**config.mk**
```make
export PLATFORM = asap7
export DESIGN_NAME = edge_sync_detect
export DESIGN_NICKNAME = d
export VERILOG_FILES = /design/src/rtl/edge_sync_detect.sv
export SDC_FILE = /design/constraint.sdc
export NUM_CORES = 1
export LEC_CHECK = 0
export BUFFER_PORTS_ARGS = -buffer_cell BUFx2_ASAP7_75t_R
export CAP_MARGIN = 40
export CELL_PAD_IN_SITES_DETAIL_PLACEMENT = 1
export CELL_PAD_IN_SITES_GLOBAL_PLACEMENT = 1
export CORE_MARGIN = 2
export CORE_UTILIZATION = 45
export CORNER = BC
export CTS_CLUSTER_SIZE = 25
export DETAILED_ROUTE_END_ITERATION = 8
export PLACE_DENSITY = 0.71
export SYNTH_ARGS = -nofsm -noshare
export SYNTH_HDL_FRONTEND = slang
export SYNTH_SLANG_ARGS = --single-unit
```
**constraint.sdc**
```tcl
# times in ps, capacitances in fF
create_clock -name Sys_clk -period 360 [get_ports Sys_clk]
set_input_delay 36 -clock Sys_clk [delete_from_list [all_inputs] [get_ports Sys_clk]]
set_output_delay 36 -clock Sys_clk [all_outputs]
set_load 0.5 [all_outputs]
```
**src/rtl/edge_sync_detect.sv**
```systemverilog
// Pin synchroniser and edge detector with a millisecond hold-off after each event.
// Optional EDGE_CNT_EN macro adds a saturating event counter (Edge_cnt) with clear (Cnt_clr).
module edge_sync_detect #(
    parameter logic [13:0] T1MS_CYC   = 14'd12000,
    parameter logic [4:0]  HOLDOFF_MS = 5'd20,
    parameter logic        IDLE_LEVEL = 1'b1
) (
    input  logic       Sys_clk,
    input  logic       Sys_reset,
    input  logic       Pin_in,
`ifdef EDGE_CNT_EN
    input  logic       Cnt_clr,
    output logic [7:0] Edge_cnt,
`endif
    output logic       H2L_sig,
    output logic       L2H_sig,
    output logic       Level_out,
    output logic       Busy
);

    typedef enum logic {IDLE, HOLD} state_t;

    state_t      state, state_nxt;
    logic        sync1, sync2;
    logic [13:0] presc, presc_nxt;
    logic [4:0]  ms_cnt, ms_nxt;
    logic [5:0]  ms_inc;
    logic        level_nxt, h2l_nxt, l2h_nxt;

    // Two-flop synchroniser; only sync2 is trusted downstream.
    always_ff @(posedge Sys_clk or negedge Sys_reset) begin
        if (!Sys_reset) begin
            sync1 <= IDLE_LEVEL;
            sync2 <= IDLE_LEVEL;
        end else begin
            sync1 <= Pin_in;
            sync2 <= sync1;
        end
    end

    assign ms_inc = {1'b0, ms_cnt} + 6'd1;

    always_comb begin
        state_nxt = state;
        presc_nxt = presc;
        ms_nxt    = ms_cnt;
        level_nxt = Level_out;
        h2l_nxt   = 1'b0;
        l2h_nxt   = 1'b0;
        if (state == IDLE) begin
            if (sync2 != Level_out) begin
                h2l_nxt   = Level_out;
                l2h_nxt   = ~Level_out;
                level_nxt = sync2;
                presc_nxt = '0;
                ms_nxt    = '0;
                state_nxt = HOLD;
            end
        end else begin
            // Pin activity is ignored here; the exit compare picks up any settled change.
            if (presc == T1MS_CYC - 14'd1) begin
                presc_nxt = '0;
                if (ms_inc == {1'b0, HOLDOFF_MS}) begin
                    ms_nxt    = '0;
                    state_nxt = IDLE;
                end else begin
                    ms_nxt = ms_inc[4:0];
                end
            end else begin
                presc_nxt = presc + 14'd1;
            end
        end
    end

    always_ff @(posedge Sys_clk or negedge Sys_reset) begin
        if (!Sys_reset) begin
            state     <= IDLE;
            presc     <= '0;
            ms_cnt    <= '0;
            Level_out <= IDLE_LEVEL;
            H2L_sig   <= 1'b0;
            L2H_sig   <= 1'b0;
        end else begin
            state     <= state_nxt;
            presc     <= presc_nxt;
            ms_cnt    <= ms_nxt;
            Level_out <= level_nxt;
            H2L_sig   <= h2l_nxt;
            L2H_sig   <= l2h_nxt;
        end
    end

    assign Busy = (state == HOLD);

`ifdef EDGE_CNT_EN
    // Counts visible pulses; clear has priority over a same-cycle pulse.
    always_ff @(posedge Sys_clk or negedge Sys_reset) begin
        if (!Sys_reset) begin
            Edge_cnt <= 8'd0;
        end else if (Cnt_clr) begin
            Edge_cnt <= 8'd0;
        end else if ((H2L_sig || L2H_sig) && (Edge_cnt != 8'hFF)) begin
            Edge_cnt <= Edge_cnt + 8'd1;
        end
    end
`endif

endmodule

```
**asap7_excerpts/config.mk**
```make
# Excerpt of asap7/config.mk
# A value set with ?= is a default, which the design's own settings replace.
export DONT_USE_CELLS          = *x1p*_ASAP7* *xp*_ASAP7*
export DONT_USE_CELLS          += SDF* ICG*
export MIN_ROUTING_LAYER       ?= M2
export MIN_CLK_ROUTING_LAYER   ?= M4
export MAX_ROUTING_LAYER       ?= M7
```
**asap7_excerpts/tech.lef**
```lef
# Excerpt of asap7/lef/asap7_tech_1x_201209.lef
LAYER M1
  TYPE ROUTING ;
  DIRECTION VERTICAL ;
  PITCH 0.036 ;
  WIDTH 0.018 ;
END M1
LAYER M2
  TYPE ROUTING ;
  DIRECTION HORIZONTAL ;
  WIDTH 0.018 ;
  PITCH 0.045 0.036 ;
END M2
LAYER M3
  TYPE ROUTING ;
  DIRECTION VERTICAL ;
  PITCH 0.036 ;
  WIDTH 0.018 ;
END M3
LAYER M4
  TYPE ROUTING ;
  DIRECTION HORIZONTAL ;
  PITCH 0.048 ;
  WIDTH 0.024 ;
END M4
LAYER M5
  TYPE ROUTING ;
  DIRECTION VERTICAL ;
  PITCH 0.048 ;
  WIDTH 0.024 ;
END M5
LAYER M6
  TYPE ROUTING ;
  DIRECTION HORIZONTAL ;
  PITCH 0.064 ;
  WIDTH 0.032 ;
END M6
LAYER M7
  TYPE ROUTING ;
  DIRECTION VERTICAL ;
  PITCH 0.064 ;
  WIDTH 0.032 ;
  TYPE ROUTING ;
  DIRECTION VERTICAL ;
END M7
# Excerpt of asap7/lef/asap7sc7p5t_28_R_1x_220121a.lef
SITE asap7sc7p5t
  CLASS CORE ;
  SIZE 0.054 BY 0.270 ;
END asap7sc7p5t
```
**asap7_excerpts/setRC.tcl**
```tcl
# Excerpt of asap7/setRC.tcl
# Resistance in kohm and capacitance in fF, per um of wire. Final timing uses extracted values instead.
set_layer_rc -layer M2 -resistance 4.62311E-02 -capacitance 1.84542E-01
set_layer_rc -layer M3 -resistance 3.63251E-02 -capacitance 1.53955E-01
set_layer_rc -layer M4 -resistance 2.03083E-02 -capacitance 1.89434E-01
set_layer_rc -layer M5 -resistance 1.93005E-02 -capacitance 1.71593E-01
set_layer_rc -layer M6 -resistance 1.18619E-02 -capacitance 1.76146E-01
set_layer_rc -layer M7 -resistance 1.25311E-02 -capacitance 1.47030E-01
set_wire_rc -signal -resistance 3.23151E-02 -capacitance 1.73323E-01
set_wire_rc -clock -resistance 5.13971E-02 -capacitance 1.44549E-01
```
**asap7_excerpts/cells.lib**
```liberty
/* Parts of the Liberty data used for synthesis and timing (excerpt, values as in the source). It
   holds, for a selection of cell families, the type with the most instances after synthesis (run
   1). Some cells of the worst setup path after layout (run 1) are included. Some of that path's
   arcs have their delay table, with only the index points near the path's slews and loads. All
   files have the units and conditions of the first. Everything else is left out. */
/* asap7/lib/NLDM/asap7sc7p5t_AO_RVT_FF_nldm_211120.lib.gz */
library (asap7sc7p5t_AO_RVT_FF_nldm_211120) {
  delay_model : table_lookup;
  capacitive_load_unit (1,ff);
  leakage_power_unit : "1pW";
  time_unit : "1ps";
  voltage_unit : "1V";
  input_threshold_pct_fall : 50;
  input_threshold_pct_rise : 50;
  nom_temperature : 0;
  nom_voltage : 0.77;
  output_threshold_pct_fall : 50;
  output_threshold_pct_rise : 50;
  slew_lower_threshold_pct_fall : 10;
  slew_lower_threshold_pct_rise : 10;
  slew_upper_threshold_pct_fall : 90;
  slew_upper_threshold_pct_rise : 90;
  operating_conditions (PVT_0P77V_0C) {
    process : 1;
    temperature : 0;
    voltage : 0.77;
  }
  cell (AO21x1_ASAP7_75t_R) {
    area : 0.08748;
    leakage_power () {
      value : 82.0151;
    }
    pin (Y) {
      direction : output;
      function : "(A1 * A2) + (B)";
      max_capacitance : 46.08;
    }
    pin (A1) {
      direction : input;
      capacitance : 0.620008;
      rise_capacitance : 0.620008;
      fall_capacitance : 0.611597;
    }
    pin (A2) {
      direction : input;
      capacitance : 0.634173;
      rise_capacitance : 0.634173;
      fall_capacitance : 0.634001;
    }
    pin (B) {
      direction : input;
      capacitance : 0.634463;
      rise_capacitance : 0.626818;
      fall_capacitance : 0.634463;
    }
  }
}
/* asap7/lib/NLDM/asap7sc7p5t_INVBUF_RVT_FF_nldm_220122.lib.gz */
library (asap7sc7p5t_INVBUF_RVT_FF_nldm_211120) {
  cell (INVx1_ASAP7_75t_R) {
    area : 0.04374;
    leakage_power () {
      value : 32.6162;
    }
    pin (Y) {
      direction : output;
      function : "!A";
      max_capacitance : 46.08;
    }
    pin (A) {
      direction : input;
      capacitance : 0.683716;
      rise_capacitance : 0.683678;
      fall_capacitance : 0.683716;
    }
  }
}
/* asap7/lib/NLDM/asap7sc7p5t_OA_RVT_FF_nldm_211120.lib.gz */
library (asap7sc7p5t_OA_RVT_FF_nldm_211120) {
  cell (OAI21x1_ASAP7_75t_R) {
    area : 0.11664;
    leakage_power () {
      value : 91.5746;
    }
    pin (Y) {
      direction : output;
      function : "(!A1 * !A2) + (!B)";
      max_capacitance : 46.08;
    }
    pin (A1) {
      direction : input;
      capacitance : 1.23921;
      rise_capacitance : 1.23921;
      fall_capacitance : 1.22492;
    }
    pin (A2) {
      direction : input;
      capacitance : 1.07892;
      rise_capacitance : 1.07761;
      fall_capacitance : 1.07892;
    }
    pin (B) {
      direction : input;
      capacitance : 1.37889;
      rise_capacitance : 1.37827;
      fall_capacitance : 1.37889;
    }
  }
}
/* asap7/lib/NLDM/asap7sc7p5t_SIMPLE_RVT_FF_nldm_211120.lib.gz */
library (asap7sc7p5t_SIMPLE_RVT_FF_nldm_250407) {
  lu_table_template (delay_template_7x7) {
    variable_1 : input_net_transition;
    variable_2 : total_output_net_capacitance;
  }
  cell (AND2x4_ASAP7_75t_R) {
    area : 0.1458;
    pin (Y) {
      direction : output;
      function : "(A * B)";
      max_capacitance : 184.32;
      timing () {
        related_pin : "B";
        timing_sense : positive_unate;
        timing_type : combinational;
        cell_rise (delay_template_7x7) {
          index_1 ("5, 10");
          index_2 ("2.88, 5.76, 11.52");
          values ( \
            "14.0492, 16.5452, 20.8609", \
            "15.5063, 17.9984, 22.314" \
          );
        }
      }
    }
    pin (A) {
      direction : input;
      capacitance : 1.12829;
      rise_capacitance : 1.12829;
      fall_capacitance : 1.10568;
    }
    pin (B) {
      direction : input;
      capacitance : 1.0873;
      rise_capacitance : 1.08537;
      fall_capacitance : 1.0873;
    }
  }
  cell (OR4x1_ASAP7_75t_R) {
    area : 0.10206;
    cell_leakage_power : 68.2901;
    leakage_power () {
      value : 68.2901;
    }
    pin (Y) {
      direction : output;
      function : "(A) + (B) + (C) + (D)";
      max_capacitance : 46.08;
    }
    pin (A) {
      direction : input;
      capacitance : 0.65693;
      rise_capacitance : 0.65693;
      fall_capacitance : 0.65538;
    }
    pin (B) {
      direction : input;
      capacitance : 0.613645;
      rise_capacitance : 0.602144;
      fall_capacitance : 0.613645;
    }
    pin (C) {
      direction : input;
      capacitance : 0.612334;
      rise_capacitance : 0.599666;
      fall_capacitance : 0.612334;
    }
    pin (D) {
      direction : input;
      capacitance : 0.630443;
      rise_capacitance : 0.61667;
      fall_capacitance : 0.630443;
    }
  }
  cell (OR5x1_ASAP7_75t_R) {
    area : 0.11664;
    pin (Y) {
      direction : output;
      function : "(A) + (B) + (C) + (D) + (E)";
      max_capacitance : 46.08;
      timing () {
        related_pin : "A";
        timing_sense : positive_unate;
        timing_type : combinational;
        cell_fall (delay_template_7x7) {
          index_1 ("40, 80");
          index_2 ("1.44, 2.88, 5.76");
          values ( \
            "36.5633, 41.723, 50.2192", \
            "43.9722, 49.1674, 57.8134" \
          );
        }
      }
    }
    pin (A) {
      direction : input;
      capacitance : 0.56734;
      rise_capacitance : 0.56734;
      fall_capacitance : 0.565436;
    }
    pin (B) {
      direction : input;
      capacitance : 0.522478;
      rise_capacitance : 0.511084;
      fall_capacitance : 0.522478;
    }
    pin (C) {
      direction : input;
      capacitance : 0.520474;
      rise_capacitance : 0.508527;
      fall_capacitance : 0.520474;
    }
    pin (D) {
      direction : input;
      capacitance : 0.52088;
      rise_capacitance : 0.508005;
      fall_capacitance : 0.52088;
    }
    pin (E) {
      direction : input;
      capacitance : 0.561649;
      rise_capacitance : 0.547954;
      fall_capacitance : 0.561649;
    }
  }
  cell (XOR2x2_ASAP7_75t_R) {
    area : 0.16038;
    pin (Y) {
      direction : output;
      function : "(A * !B) + (!A * B)";
      max_capacitance : 92.16;
      timing () {
        related_pin : "B";
        timing_sense : non_unate;
        timing_type : combinational;
        cell_rise (delay_template_7x7) {
          index_1 ("10, 20");
          index_2 ("1.44, 2.88");
          values ( \
            "25.3921, 28.0178", \
            "28.3523, 30.9757" \
          );
        }
      }
    }
    pin (A) {
      direction : input;
      capacitance : 0.995826;
      rise_capacitance : 0.918719;
      fall_capacitance : 0.995826;
    }
    pin (B) {
      direction : input;
      capacitance : 1.08174;
      rise_capacitance : 1.08174;
      fall_capacitance : 1.0752;
    }
  }
}
/* asap7/lib/NLDM/asap7sc7p5t_SEQ_RVT_FF_nldm_220123.lib */
library (asap7sc7p5t_SEQ_RVT_FF_nldm_220123) {
  lu_table_template (delay_template_7x7) {
    variable_1 : input_net_transition;
    variable_2 : total_output_net_capacitance;
  }
  cell (DFFASRHQNx1_ASAP7_75t_R) {
    area : 0.37908;
    leakage_power () {
      value : 190.671;
    }
    pin (QN) {
      direction : output;
      function : "IQN";
      max_capacitance : 46.08;
      timing () {
        related_pin : "CLK";
        timing_sense : non_unate;
        timing_type : rising_edge;
        cell_fall (delay_template_7x7) {
          index_1 ("20, 40");
          index_2 ("5.76, 11.52");
          values ( \
            "60.73, 76.2625", \
            "64.8754, 80.4174" \
          );
        }
      }
    }
    pin (CLK) {
      direction : input;
      capacitance : 0.503152;
      rise_capacitance : 0.503152;
      fall_capacitance : 0.502958;
    }
    pin (D) {
      direction : input;
      capacitance : 0.623429;
      rise_capacitance : 0.623429;
      fall_capacitance : 0.620511;
    }
    pin (RESETN) {
      direction : input;
      capacitance : 0.802909;
      rise_capacitance : 0.802909;
      fall_capacitance : 0.800303;
    }
    pin (SETN) {
      direction : input;
      capacitance : 1.16446;
      rise_capacitance : 1.16211;
      fall_capacitance : 1.16446;
    }
    ff (IQN,IQNN) {
      clear : "!SETN";
      clocked_on : "CLK";
      next_state : "!D";
      preset : "!RESETN";
    }
  }
}
```
* Word-level counts from Yosys, hierarchy flattened *
Cells that the tools add are included.

word-level totals
  register bits = 25
  input port bits = 3
  output and inout port bits = 4
  word-level logic and storage cells = 34

cells by class
  add/subtract/negate cells = 2
  equal/unequal tests = 4
  mux-type cells = 15
  bitwise logic cells = 2
  reductions and logical operators = 3

operators with widths
  operator                                                                  count
  14-bit 2-to-1 mux                                                         3
  5-bit 2-to-1 mux                                                          4
  14-bit by 1-bit adder with 14-bit output (second input constant)          1
  14-bit equality test (second input constant)                              1
  1-bit 2-to-1 mux                                                          8
  5-bit by 1-bit adder with 6-bit output (second input constant)            1
  6-bit by 5-bit equality test with 1-bit output (second input constant)    1
  2-bit AND reduction                                                       2
  2-bit by 1-bit inequality test with 1-bit output (second input constant)  1
  1-bit NOT                                                                 2
  2-bit nonzero test                                                        1
  1-bit inequality test                                                     1

* Longest topological paths before layout *
Gate-level depths: netlist (run 1).

  depth in word-level cells = 5
  mapped depth = 7
  mapped depth without buffers = 5

* Worst setup path before layout (run 1) *
No wires, ideal clock.

  path type = register -> register
  start = register presc[1]
  end = register presc[13]
  setup time = 14.6 ps
  data arrival time = 219.5 ps
  data required time = 345.4 ps
  setup slack = 126.0 ps
  stages on the path, launching flop included = 6
  buffers on the path = 0
  clock period less this slack = 234.0 ps
  path through = DFFASRHQNx1 OR5x1 OR5x1 OR5x1 XOR2x2 AND2x4

between the ends
  cells in the longest elaborated chain, start to end = 3
  elaborated cells on any way between the ends = 4
  those cells by class = 1 x add/sub; 1 x eq/ne; 2 x mux

RTL lines
  element                                                                                  RTL line  text
  start: declaration                                                                       25        logic [13:0] presc, presc_nxt;
  start signal: assignment                                                                 85        presc <= presc_nxt;
  14-bit by 1-bit adder with 14-bit output / 14-bit equality test (equally long branches)  70, 61
  14-bit 2-to-1 mux *                                                                      61        if (presc == T1MS_CYC - 14'd1) begin
  14-bit 2-to-1 mux *                                                                      50        if (state == IDLE) begin

Mark *: on every way between the ends. The rest lies on a longest branch, timed or not.
A chain may end at the register's enable or synchronous reset.

* Worst setup path in the final report (run 1) *
  start = register presc[0]
  end = register presc[13]

The elaborated chain is that of the path after synthesis.

* Cells and area after synthesis (run 1), for the excerpt's cell types *
instances and area
  cell type                      count  area (µm²)
  DFFASRHQNx1                    25     9.477
  INVx1                          18     0.787
  AO21x1                         12     1.050
  OAI21x1                        9      1.050
  OR4x1                          7      0.714
  OR5x1                          5      0.583
  XOR2x2                         3      0.481
  AND2x4                         1      0.146
  types not in the excerpt (18)  55     5.307
  total                          135    19.596

* Slew, load and delay along the final worst setup path (run 1) *
Loads are pin plus wire capacitance. Wire resistance can move a delay away from a plain table lookup.

start of the path
  path type = register -> register
  launch clock arrival = 37.2 ps

arc by arc
  cell type    arc        transitions   wire delay to the input (ps)  input slew (ps)  fanout  output load (fF)  arc delay (ps)
  DFFASRHQNx1  CLK -> QN  rise -> fall  0.0                           32.6             8       6.28              64.4
  OR5x1        A -> Y     fall -> fall  0.7                           44.4             6       5.08              48.7
  OR5x1        E -> Y     fall -> fall  0.7                           35.6             6       4.42              48.3
  OR5x1        E -> Y     fall -> fall  0.3                           32.1             1       1.14              37.0
  XOR2x2       B -> Y     fall -> rise  0.1                           14.0             1       1.17              26.1
  AND2x4       B -> Y     rise -> rise  0.1                           8.2              1       0.66              13.0

at the end point
  data arrival time = 276.7 ps
  data required time = 389.2 ps
  setup slack = 112.5 ps

==> reports/results.ini, run 1 <==
[sta]
tightestPinTransition_ps=88.0
rsz0062_at_grt=no
fmax_ghz=4.04
slew_headroom_pct=72.5
hold_viol_final=0
fin_crit_ps=247
slew_viol_final=0
setup_viol=0
layout_setup_ws_ps=113
finalSetupTns_ps=0
fin_skew_ps=3.91
post-route-period-util_pct=68.7

[worst_setup_path]
r2r_end=presc[13]
critPathArrivalTime_ps=277
endpoint_kind=flop
path_cells=OR5x1, OR5x1, OR5x1, XOR2x2, AND2x4
slowest_stage=DFFASRHQNx1
critPathKind=flop to flop
r2r_setup_slack_ps=113
worstSetupStartpointType=flop
rr_worst_depth=5
crit_required_ps=389
cp_max_fo=8
cpMostUsedCell=OR5x1
max_stage_delay_ps=64
timing.rr.start=presc[0]

[floorplanning]
start_util_pct=48.3
rows=23
io_pins=7
die_area_um2=112
fp.coreArea_um2=40.6
dieWidth_um=10.6
dieHeight_um=10.6

[placed_design]
pre_cts_ws_ps=116
gp_congestion=0.520
port_buffers=6
hpwl_um=251

[global_routing]
grt-ovfl-total=0
grt_pass1_vias=1183
grt_max_degree=26
grt_usage_pct=3.84
grt_first_pass_wirelength_um=560

[run]
maxCapViolCount=0

[synthesis]
synth.area.top_cells=DFFASRHQNx1 48%, AO21x1 5.4%, OAI21x1 5.4%
synth_area_leader_cell=DFFASRHQNx1
ys_seq_elements=25
synth-simple-area-share_pct=22.8
synth_compound_area_share_pct=18.7
synth-main-ff-cell=DFFASRHQNx1
ys_async_sr_fraction_pct=100
syn-cell-area_um2=19.6
synth_top_area_share_pct=48.4
synth_adder_area_share_pct=0
synth_xor_area_share_pct=3.27
yosys_warnings=1
synth_comb_area_leader=simple AND/OR/NAND/NOR gates
yosysSeqAreaShare_pct=48.4
synthCells=135
ys_types=26
avgSynthCellArea_um2=0.145

[route]
drtAntennaViolNets=0
drt_iter0_drc=47
num_vias=1305
avgRoutedWirePerCell_um=1.61
dr_wl_m4_um=17
drc=0
firstDrtPassIters=2
dr_wl_m3_um=166
wl_m2_um=147
vias_per_cell=6.18
wl_um=339

[min_path]
min_path_type=primary input to async pin

[clocking]
htree_levels=1
clock_latency_ps=38
cts_tree=done
root_buffer=BUFx2
clkSinkCount=25
clk_pin_slew_worst_paths_ps=33
clk_path_buf_depth=2
cts_buffers=3

[power_and_ir_drop]
p_leak_nw=10.3
finalPower_mw=0.222
peakVddDrop_mv=2.80
powerDensity_nw_per_um2=9910

[outcome]
status=completed

[final_layout]
mostFrequentLayoutCells=25 x DFFASRHQNx1, 25 x TIEHIx1, 18 x INVx1, 12 x AO21x1, 10 x BUFx2
ff_latch_area_um2=9.48
diodes=0
drive_gt1_share_pct=21.2
syn2layout_area_growth_pct=14.1
fillers=284
multi_input_area_um2=8.76
final_nets=169

## worst max-delay path: cells and delay by family, from the launching register on
family | cells | cell delay, ps
xor gates and xnor gates | 1 | 26
DFF | 1 | 64
and+or+nand+nor | 4 | 147
## synth_stat cells, types with 4 or more instances
master       instances
OA21x2               8
AO21x1              12
AND3x1               6
OR2x2                4
AND2x2               5
NOR2x1               4
OR5x1                5
DFFASRHQNx1         25
INVx1               18
OR3x1                7
NAND2x1              5
OR4x1                7
OAI21x1              9
BUFx2                4
## per-layer routing
metal | track usage [%] | vias up | share of wire, %
M4 | 1.19 | 7 | 5.0
M2 | 8.65 | 750 | 43
M7 | 0 | - | 0
M5 | 1.33 | 0 | 2.4
M6 | 0 | 0 | 0
M3 | 7.52 | 47 | 49
M1 | - | 501 | -
## power by group
part | total (mW) | internal (mW) | switching, mW
clock network | 0.0470 | 0.0134 | 0.0336
logic | 0.0538 | 0.0311 | 0.0227
registers | 0.121 | 0.0960 | 0.0247
## registers in the layout, summed over array words and instances, names as in the netlist
| name | cells |
|---|---|
| Busy | 1 |
| H2L_sig | 1 |
| L2H_sig | 1 |
| Level_out | 1 |
| ms_cnt | 5 |
| presc | 14 |
| sync1 | 1 |
| sync2 | 1 |
## cell type report
cell class	instances	area share [%]
clock buffers	3	0.978
clock inverters	1	0.391
inverters	18	3.52
multi-input cells	85	39.2
flip-flops and latches	25	42.4
well taps	46	6.00
tie cells	25	4.89
repair buffers	8	2.67
## worst max-delay path by stage
stage              from        end  slack (ps)  depth (start not counted)
3_3_place_gp   presc[0]  presc[13]         118                          5
6_report       presc[0]  presc[13]         113                          5
5_1_grt        presc[0]  presc[13]         105                          5
2_1_floorplan  presc[1]  presc[13]         126                          5
4_1_cts        presc[0]  presc[13]         112                          5
3_5_place_dp   presc[0]  presc[13]         116                          5
## kinds of logic after synthesis
family,count (synthesis)
other,1
buffers and inverters,24
AND/OR/NAND/NOR,47
XOR/XNOR,4
flip-flops,25
AO/OA/AOI/OAI,34
## repair_timing
action,in CTS,in global routing
resized for setup,0,0
endpoints found under the hold margin,1,0
setup buffers,0,0
endpoints found under the setup margin,0,0
hold buffers,1,0
## per-stage QoR
stage                     std cells  utilization (%)  instance area, um^2  hold WS, ps
after floorplan                 159                -                 20.6         10.2
after CTS                       211             55.1                 22.4         4.35
after detailed placement        206             54.2                 22.0         31.7
final                           211             55.1                 22.4         3.12
after global routing            211             55.1                 22.4         2.98
after global placement          206             54.2                 22.0         31.4
(Power assumes the default switching activity.)
==> run 2: changes to the inputs <==
Settings changed: CORE_UTILIZATION 45 to 44, PLACE_DENSITY 0.71 to 0.73.
Clock period 360 ps to 220 ps, I/O delays scaled along.
==> run 2 against run 1 <==
Total power increased by 75%. Clock skew decreased by 0.42 ps. Hold slack improved by 1.2 ps. Maximum frequency increased by 16%. Clock power increased by 60%. Critical path depth increased by 1. Sequential share of layout area decreased by 2.2 points.
==> reports/results.ini, run 2 (synthesis gave the netlist of run 1 again) <==
[outcome]
status=completed  ; unchanged

[global_routing]
grt_pass1_vias=1383  ; was 1,183
grt-ovfl-total=0  ; unchanged
grt_max_degree=26  ; unchanged
grt_usage_pct=4.40  ; was 3.84%
grt_first_pass_wirelength_um=641  ; was 560 um

[clocking]
clock_latency_ps=37  ; was 38 ps
htree_levels=1  ; unchanged
cts_buffers=3  ; unchanged
clkSinkCount=25  ; unchanged
post_cts_resized=0  ; unchanged
root_buffer=BUFx2  ; unchanged
clk_pin_slew_worst_paths_ps=30  ; was 33 ps
clk_path_buf_depth=2  ; unchanged
cts_tree=done  ; unchanged
postCtsSetupBuffers=0  ; unchanged

[power_and_ir_drop]
p_leak_nw=11.8  ; was 10.3 nW
finalPower_mw=0.388  ; was 0.222 mW
powerDensity_nw_per_um2=16400  ; was 9910 nW/um^2
peakVddDrop_mv=3.03  ; was 2.80 mV

[floorplanning]
rows=24  ; was 23
dieHeight_um=10.7  ; was 10.6 um
fp.coreArea_um2=42.7  ; was 40.6 um^2
dieWidth_um=10.7  ; was 10.6 um
io_pins=7  ; unchanged
die_area_um2=114  ; was 112 um^2
start_util_pct=45.9  ; was 48.3%

[sta]
finalSetupTns_ps=0  ; unchanged
fin_skew_ps=3.49  ; was 3.91 ps
hold_viol_final=0  ; unchanged
fmax_ghz=4.68  ; was 4.04 GHz
post-route-period-util_pct=97.2  ; was 68.7%
tightestPinTransition_ps=86.2  ; was 88.0 ps
setup_viol=0  ; unchanged
rsz0062_at_grt=no  ; unchanged
slew_headroom_pct=73.1  ; was 72.5%
slew_viol_final=0  ; unchanged
fin_crit_ps=214  ; was 247 ps

[final_layout]
final_nets=183  ; was 169
finish.utilization_pct=55.3  ; was 55.1%
syn2layout_area_growth_pct=20.5  ; was 14.1%
mostFrequentLayoutCells=25 x DFFASRHQNx1, 25 x TIEHIx1, 18 x INVx1, 13 x BUFx2, 13 x BUFx3  ; was 25 x DFFASRHQNx1, 25 x TIEHIx1, 18 x INVx1, 12 x AO21x1, 10 x BUFx2
drive_gt1_share_pct=27.4  ; was 21.2%
top_regs=presc (14), ms_cnt (5)  ; unchanged
top_register=presc  ; unchanged
largest_register_ff_count=14  ; unchanged
diodes=0  ; unchanged

[route]
drc=0  ; unchanged
firstDrtPassIters=2  ; unchanged
wl_um=384  ; was 339 um
avgRoutedWirePerCell_um=1.69  ; was 1.61 um
vias_per_cell=6.06  ; was 6.18
drt_iter0_drc=76  ; was 47
num_vias=1376  ; was 1,305
drtAntennaViolNets=0  ; unchanged

[worst_setup_path]
endpoint_kind=flop  ; unchanged
critPathArrivalTime_ps=236  ; was 277 ps
crit_required_ps=243  ; was 389 ps
cp_max_fo=7  ; was 8
path_buf_inv=1  ; was 0
worstSetupStartpointType=flop  ; unchanged
crit_family=simple AND/OR/NAND/NOR gates  ; unchanged
max_stage_delay_ps=53  ; was 64 ps
r2r_setup_slack_ps=6  ; was 113 ps
path_cells=OR5x1, BUFx3, OR4x1, OA21x2, OA31x2, OAI22x1  ; was OR5x1, OR5x1, OR5x1, XOR2x2, AND2x4
critPathKind=flop to flop  ; unchanged
slowest_stage=DFFASRHQNx1  ; unchanged

[placed_design]
gp_congestion=0.501  ; was 0.520
port_buffers=6  ; unchanged
hpwl_um=297  ; was 251 um

[min_path]
min_path_type=primary input to async pin  ; unchanged

[run]
maxCapViolCount=0  ; unchanged

-- run 2: changes by cell type in the layout (fill, tap and decap cells not counted), sizes merged --
| cell | delta |
|---|---|
| BUF | +15 |
| INV | -1 |
-- run 2: path summary, 6_finish.rpt --
path / cells past startpoint / startpoint / endpoint
worst max-delay path: 6 / presc[4] / ms_cnt[4]
worst min-delay path: 2 / Sys_reset / L2H_sig
worst max register to register: 6 / presc[4] / ms_cnt[4]
worst min register to register: 1 / sync1 / sync2
max in group asynchronous: 2 / Sys_reset / sync1
min in group Sys_clk: 3 / Pin_in / sync1
-- run 2: where the power goes --
part / switching [mW] / internal (mW)
registers: 0.0237 / 0.157
clock network: 0.0509 / 0.0245
logic: 0.0603 / 0.0716
total: 0.135 / 0.253
-- run 2: metal layers --
layer  global-route usage (%)  wire [um]  vias up  part of all wire, %
M5                       1.33          6        0                  1.6
M2                       8.61        140      776                   36
M7                          0          0        -                    0
M3                       10.1        208       65                   54
M6                          0          0        0                    0
M1                          -          -      529                    -
M4                       1.04         28        6                  7.3
-- run 2: repair_timing --
item                                    in CTS  in global routing
hold endpoints to repair                    23                  0
endpoints found under the setup margin       0                  1
hold buffers                                 3                  0
-- run 2: per-stage QoR --
stage / instance area, um^2 / hold WS (ps) / worst slack (ps) / cells
floorplan: 20.6 / -3.79 / -6.25 / 159
global placement: 23.1 / 23.1 / 10.7 / 220
detailed placement: 23.1 / 23.2 / 8.69 / 220
CTS: 23.6 / 4.00 / 2.62 / 227
global route: 23.6 / 3.62 / 2.92 / 227
finish: 23.6 / 4.30 / 6.24 / 227
-- run 2: cell type report --
cell class / count / area, um^2
Fill cell: 309 / 19.1
Sequential cell: 25 / 9.48
Multi-Input combinational cell: 85 / 8.76
Timing Repair Buffer: 22 / 1.79
Tap cell: 48 / 1.40
Tie cell: 25 / 1.09
Inverter: 18 / 0.787
Clock buffer: 4 / 0.292
==> run 3: changes to the inputs <==
Settings changed: CORE_UTILIZATION 44 to 45, PLACE_DENSITY 0.73 to 0.71.
Clock period 220 ps to 240 ps, I/O delays scaled along.
==> run 3 against run 2 <==
Count of clock-buffer cells in the layout unchanged. Highest routed layer unchanged. Register-to-register slack better by 11 ps. First-iteration DRC count decreased by 74%. Global-route usage is 0.43 points lower. Sequential power down 4%.
==> reports/results.ini, run 3 (synthesis gave the netlist of run 1 again) <==
[worst_setup_path]
r2r_setup_slack_ps=17  ; was 6 ps
cpMostUsedCell=OR5x1
cp_num_cells=5  ; was 6
critPathCapture=presc[13]  ; was ms_cnt[4]
slowest_stage=DFFASRHQNx1  ; unchanged
crit_family=simple AND/OR/NAND/NOR gates  ; unchanged
max_stage_delay_ps=53  ; about the same
path_buf_inv=0  ; was 1
critPathLaunch=presc[4]  ; unchanged
r2r_end=presc[13]  ; was ms_cnt[4]
timing.rr.start=presc[4]  ; unchanged
crit_required_ps=267  ; was 243 ps
worstSetupStartpointType=flop  ; unchanged
rr_worst_depth=5  ; was 6
endpoint_kind=flop  ; unchanged
cp_max_fo=6  ; was 7
critPathArrivalTime_ps=251  ; was 236 ps
critPathKind=flop to flop  ; unchanged
path_cells=OR5x1, OR5x1, OR5x1, XOR2x2, AND2x4  ; was OR5x1, BUFx3, OR4x1, OA21x2, OA31x2, OAI22x1

[floorplanning]
die_area_um2=112  ; was 114 um^2
start_util_pct=48.3  ; was 45.9%
dieHeight_um=10.6  ; was 10.7 um
rows=23  ; was 24
dieWidth_um=10.6  ; was 10.7 um
io_pins=7  ; unchanged
fp.coreArea_um2=40.6  ; was 42.7 um^2

[route]
drtAntennaViolNets=0  ; unchanged
num_vias=1369  ; was 1,376
vias_per_cell=6.22  ; was 6.06
wl_um=355  ; was 384 um
drc=0  ; unchanged
drt_iter0_drc=20  ; was 76
avgRoutedWirePerCell_um=1.61  ; was 1.69 um
firstDrtPassIters=2  ; unchanged

[clocking]
postCtsSetupBuffers=0  ; unchanged
cts_tree=done  ; unchanged
clk_path_buf_depth=2  ; unchanged
root_buffer=BUFx2  ; unchanged
cts_buffers=3  ; unchanged
clk_pin_slew_worst_paths_ps=30  ; about the same
clkSinkCount=25  ; unchanged
clock_latency_ps=36  ; was 37 ps
htree_levels=1  ; unchanged

[placed_design]
hpwl_um=267  ; was 297 um
dp.cells=213  ; was 220
port_buffers=6  ; unchanged
pre_cts_ws_ps=18.3  ; was 8.69 ps
gp_congestion=0.508  ; was 0.501

[sta]
fin_skew_ps=3.36  ; was 3.49 ps
fmax_ghz=4.48  ; was 4.68 GHz
fin_crit_ps=223  ; was 214 ps
tightestPinTransition_ps=87.7  ; was 86.2 ps
rsz0062_at_grt=no  ; unchanged
setup_viol=0  ; unchanged
slew_headroom_pct=72.6  ; was 73.1%
layout_setup_ws_ps=16.8  ; was 6.24 ps
hold_viol_final=0  ; unchanged
slew_viol_final=0  ; unchanged
post-route-period-util_pct=93.0  ; was 97.2%
finalSetupTns_ps=0  ; unchanged

[global_routing]
grt_first_pass_wirelength_um=586  ; was 641 um
grt_usage_pct=3.98  ; was 4.40%
grt_max_degree=26  ; unchanged
grt-ovfl-total=0  ; unchanged
grt_pass1_vias=1296  ; was 1,383

[power_and_ir_drop]
swShare_pct=35.1  ; was 34.8%
p_clk_share_pct=20.1  ; was 19.4%
p_comb_share_pct=29.1  ; was 34.0%
p_seq_share_pct=50.9  ; was 46.6%
powerDensity_nw_per_um2=14800  ; was 16,400 nW/um^2
intPower_mw=0.222  ; was 0.253 mW
p_leak_nw=11.1  ; was 11.8 nW
peakVddDrop_mv=4.22  ; was 3.03 mV
p_switching_mw=0.120  ; was 0.135 mW

[final_layout]
top_regs=presc (14), ms_cnt (5)  ; unchanged
final_nets=178  ; was 183
top_register=presc  ; unchanged
mostFrequentLayoutCells=25 x DFFASRHQNx1, 25 x TIEHIx1, 18 x INVx1, 13 x BUFx2, 12 x AO21x1  ; was 25 x DFFASRHQNx1, 25 x TIEHIx1, 18 x INVx1, 13 x BUFx2, 13 x BUFx3
final_cells=220  ; was 227
syn2layout_area_growth_pct=17.9  ; was 20.5%
largest_register_ff_count=14  ; unchanged
diodes=0  ; unchanged
drive_gt1_share_pct=25.3  ; was 27.4%
fillers=297  ; was 309
finish.utilization_pct=57.0  ; was 55.3%

[min_path]
min_path_type=primary input to async pin  ; unchanged

[run]
maxCapViolCount=0  ; unchanged

[outcome]
status=completed  ; unchanged

[run 3: power by group through the flow]
stage | logic [mW] | registers [mW] | clock network (mW)
after floorplan | 0.0737 | 0.179 | 0
after global placement | 0.0958 | 0.176 | 0
after detailed placement | 0.0978 | 0.178 | 0
after CTS | 0.0992 | 0.174 | 0.0701
after global routing | 0.104 | 0.176 | 0.0745
final | 0.0992 | 0.174 | 0.0685
[run 3: how the worst min path moves through the flow]
stage                     slack, ps        end  depth (start not counted)
after floorplan                  -2  Level_out                          0
after global placement           25      sync1                          1
after detailed placement         25      sync1                          1
after CTS                         7      sync1                          3
after global routing              7      sync1                          3
final                             6    L2H_sig                          2
[run 3: layout make-up]
| type | instances | area (um^2) | area share, % |
|---|---|---|---|
| clock buffers | 4 | 0.292 | 1.26 |
| inverters | 18 | 0.787 | 3.41 |
| multi-input cells | 85 | 8.76 | 37.9 |
| flip-flops and latches | 25 | 9.48 | 41.0 |
| well taps | 46 | 1.34 | 5.80 |
| tie cells | 25 | 1.09 | 4.73 |
| repair buffers | 17 | 1.36 | 5.87 |
[run 3: layer usage]
metal  vias to the layer above  wire (um)  track usage (%)
M7                           -          0                0
M5                           0          5             1.07
M3                          53        181             8.48
M6                           0          0                0
M1                         519          -                -
M4                           6         21            0.936
M2                         791        148             8.69
[run 3: what timing repair did]
| action | 4_1_cts | 5_1_grt |
|---|---|---|
| resized for setup | 0 | 0 |
| endpoints found under the hold margin | 23 | 0 |
| hold buffers | 3 | 0 |
[run 3: per-stage QoR]
| stage | total power, mW | hold slack [ps] | instance area (um^2) |
|---|---|---|---|
| after floorplan | 0.252 | -1.79 | 20.6 |
| final | 0.342 | 5.78 | 23.1 |
| after global routing | 0.354 | 6.54 | 23.1 |
| after detailed placement | 0.276 | 25.2 | 22.6 |
| after global placement | 0.272 | 25.1 | 22.6 |
| after CTS | 0.343 | 6.70 | 23.1 |
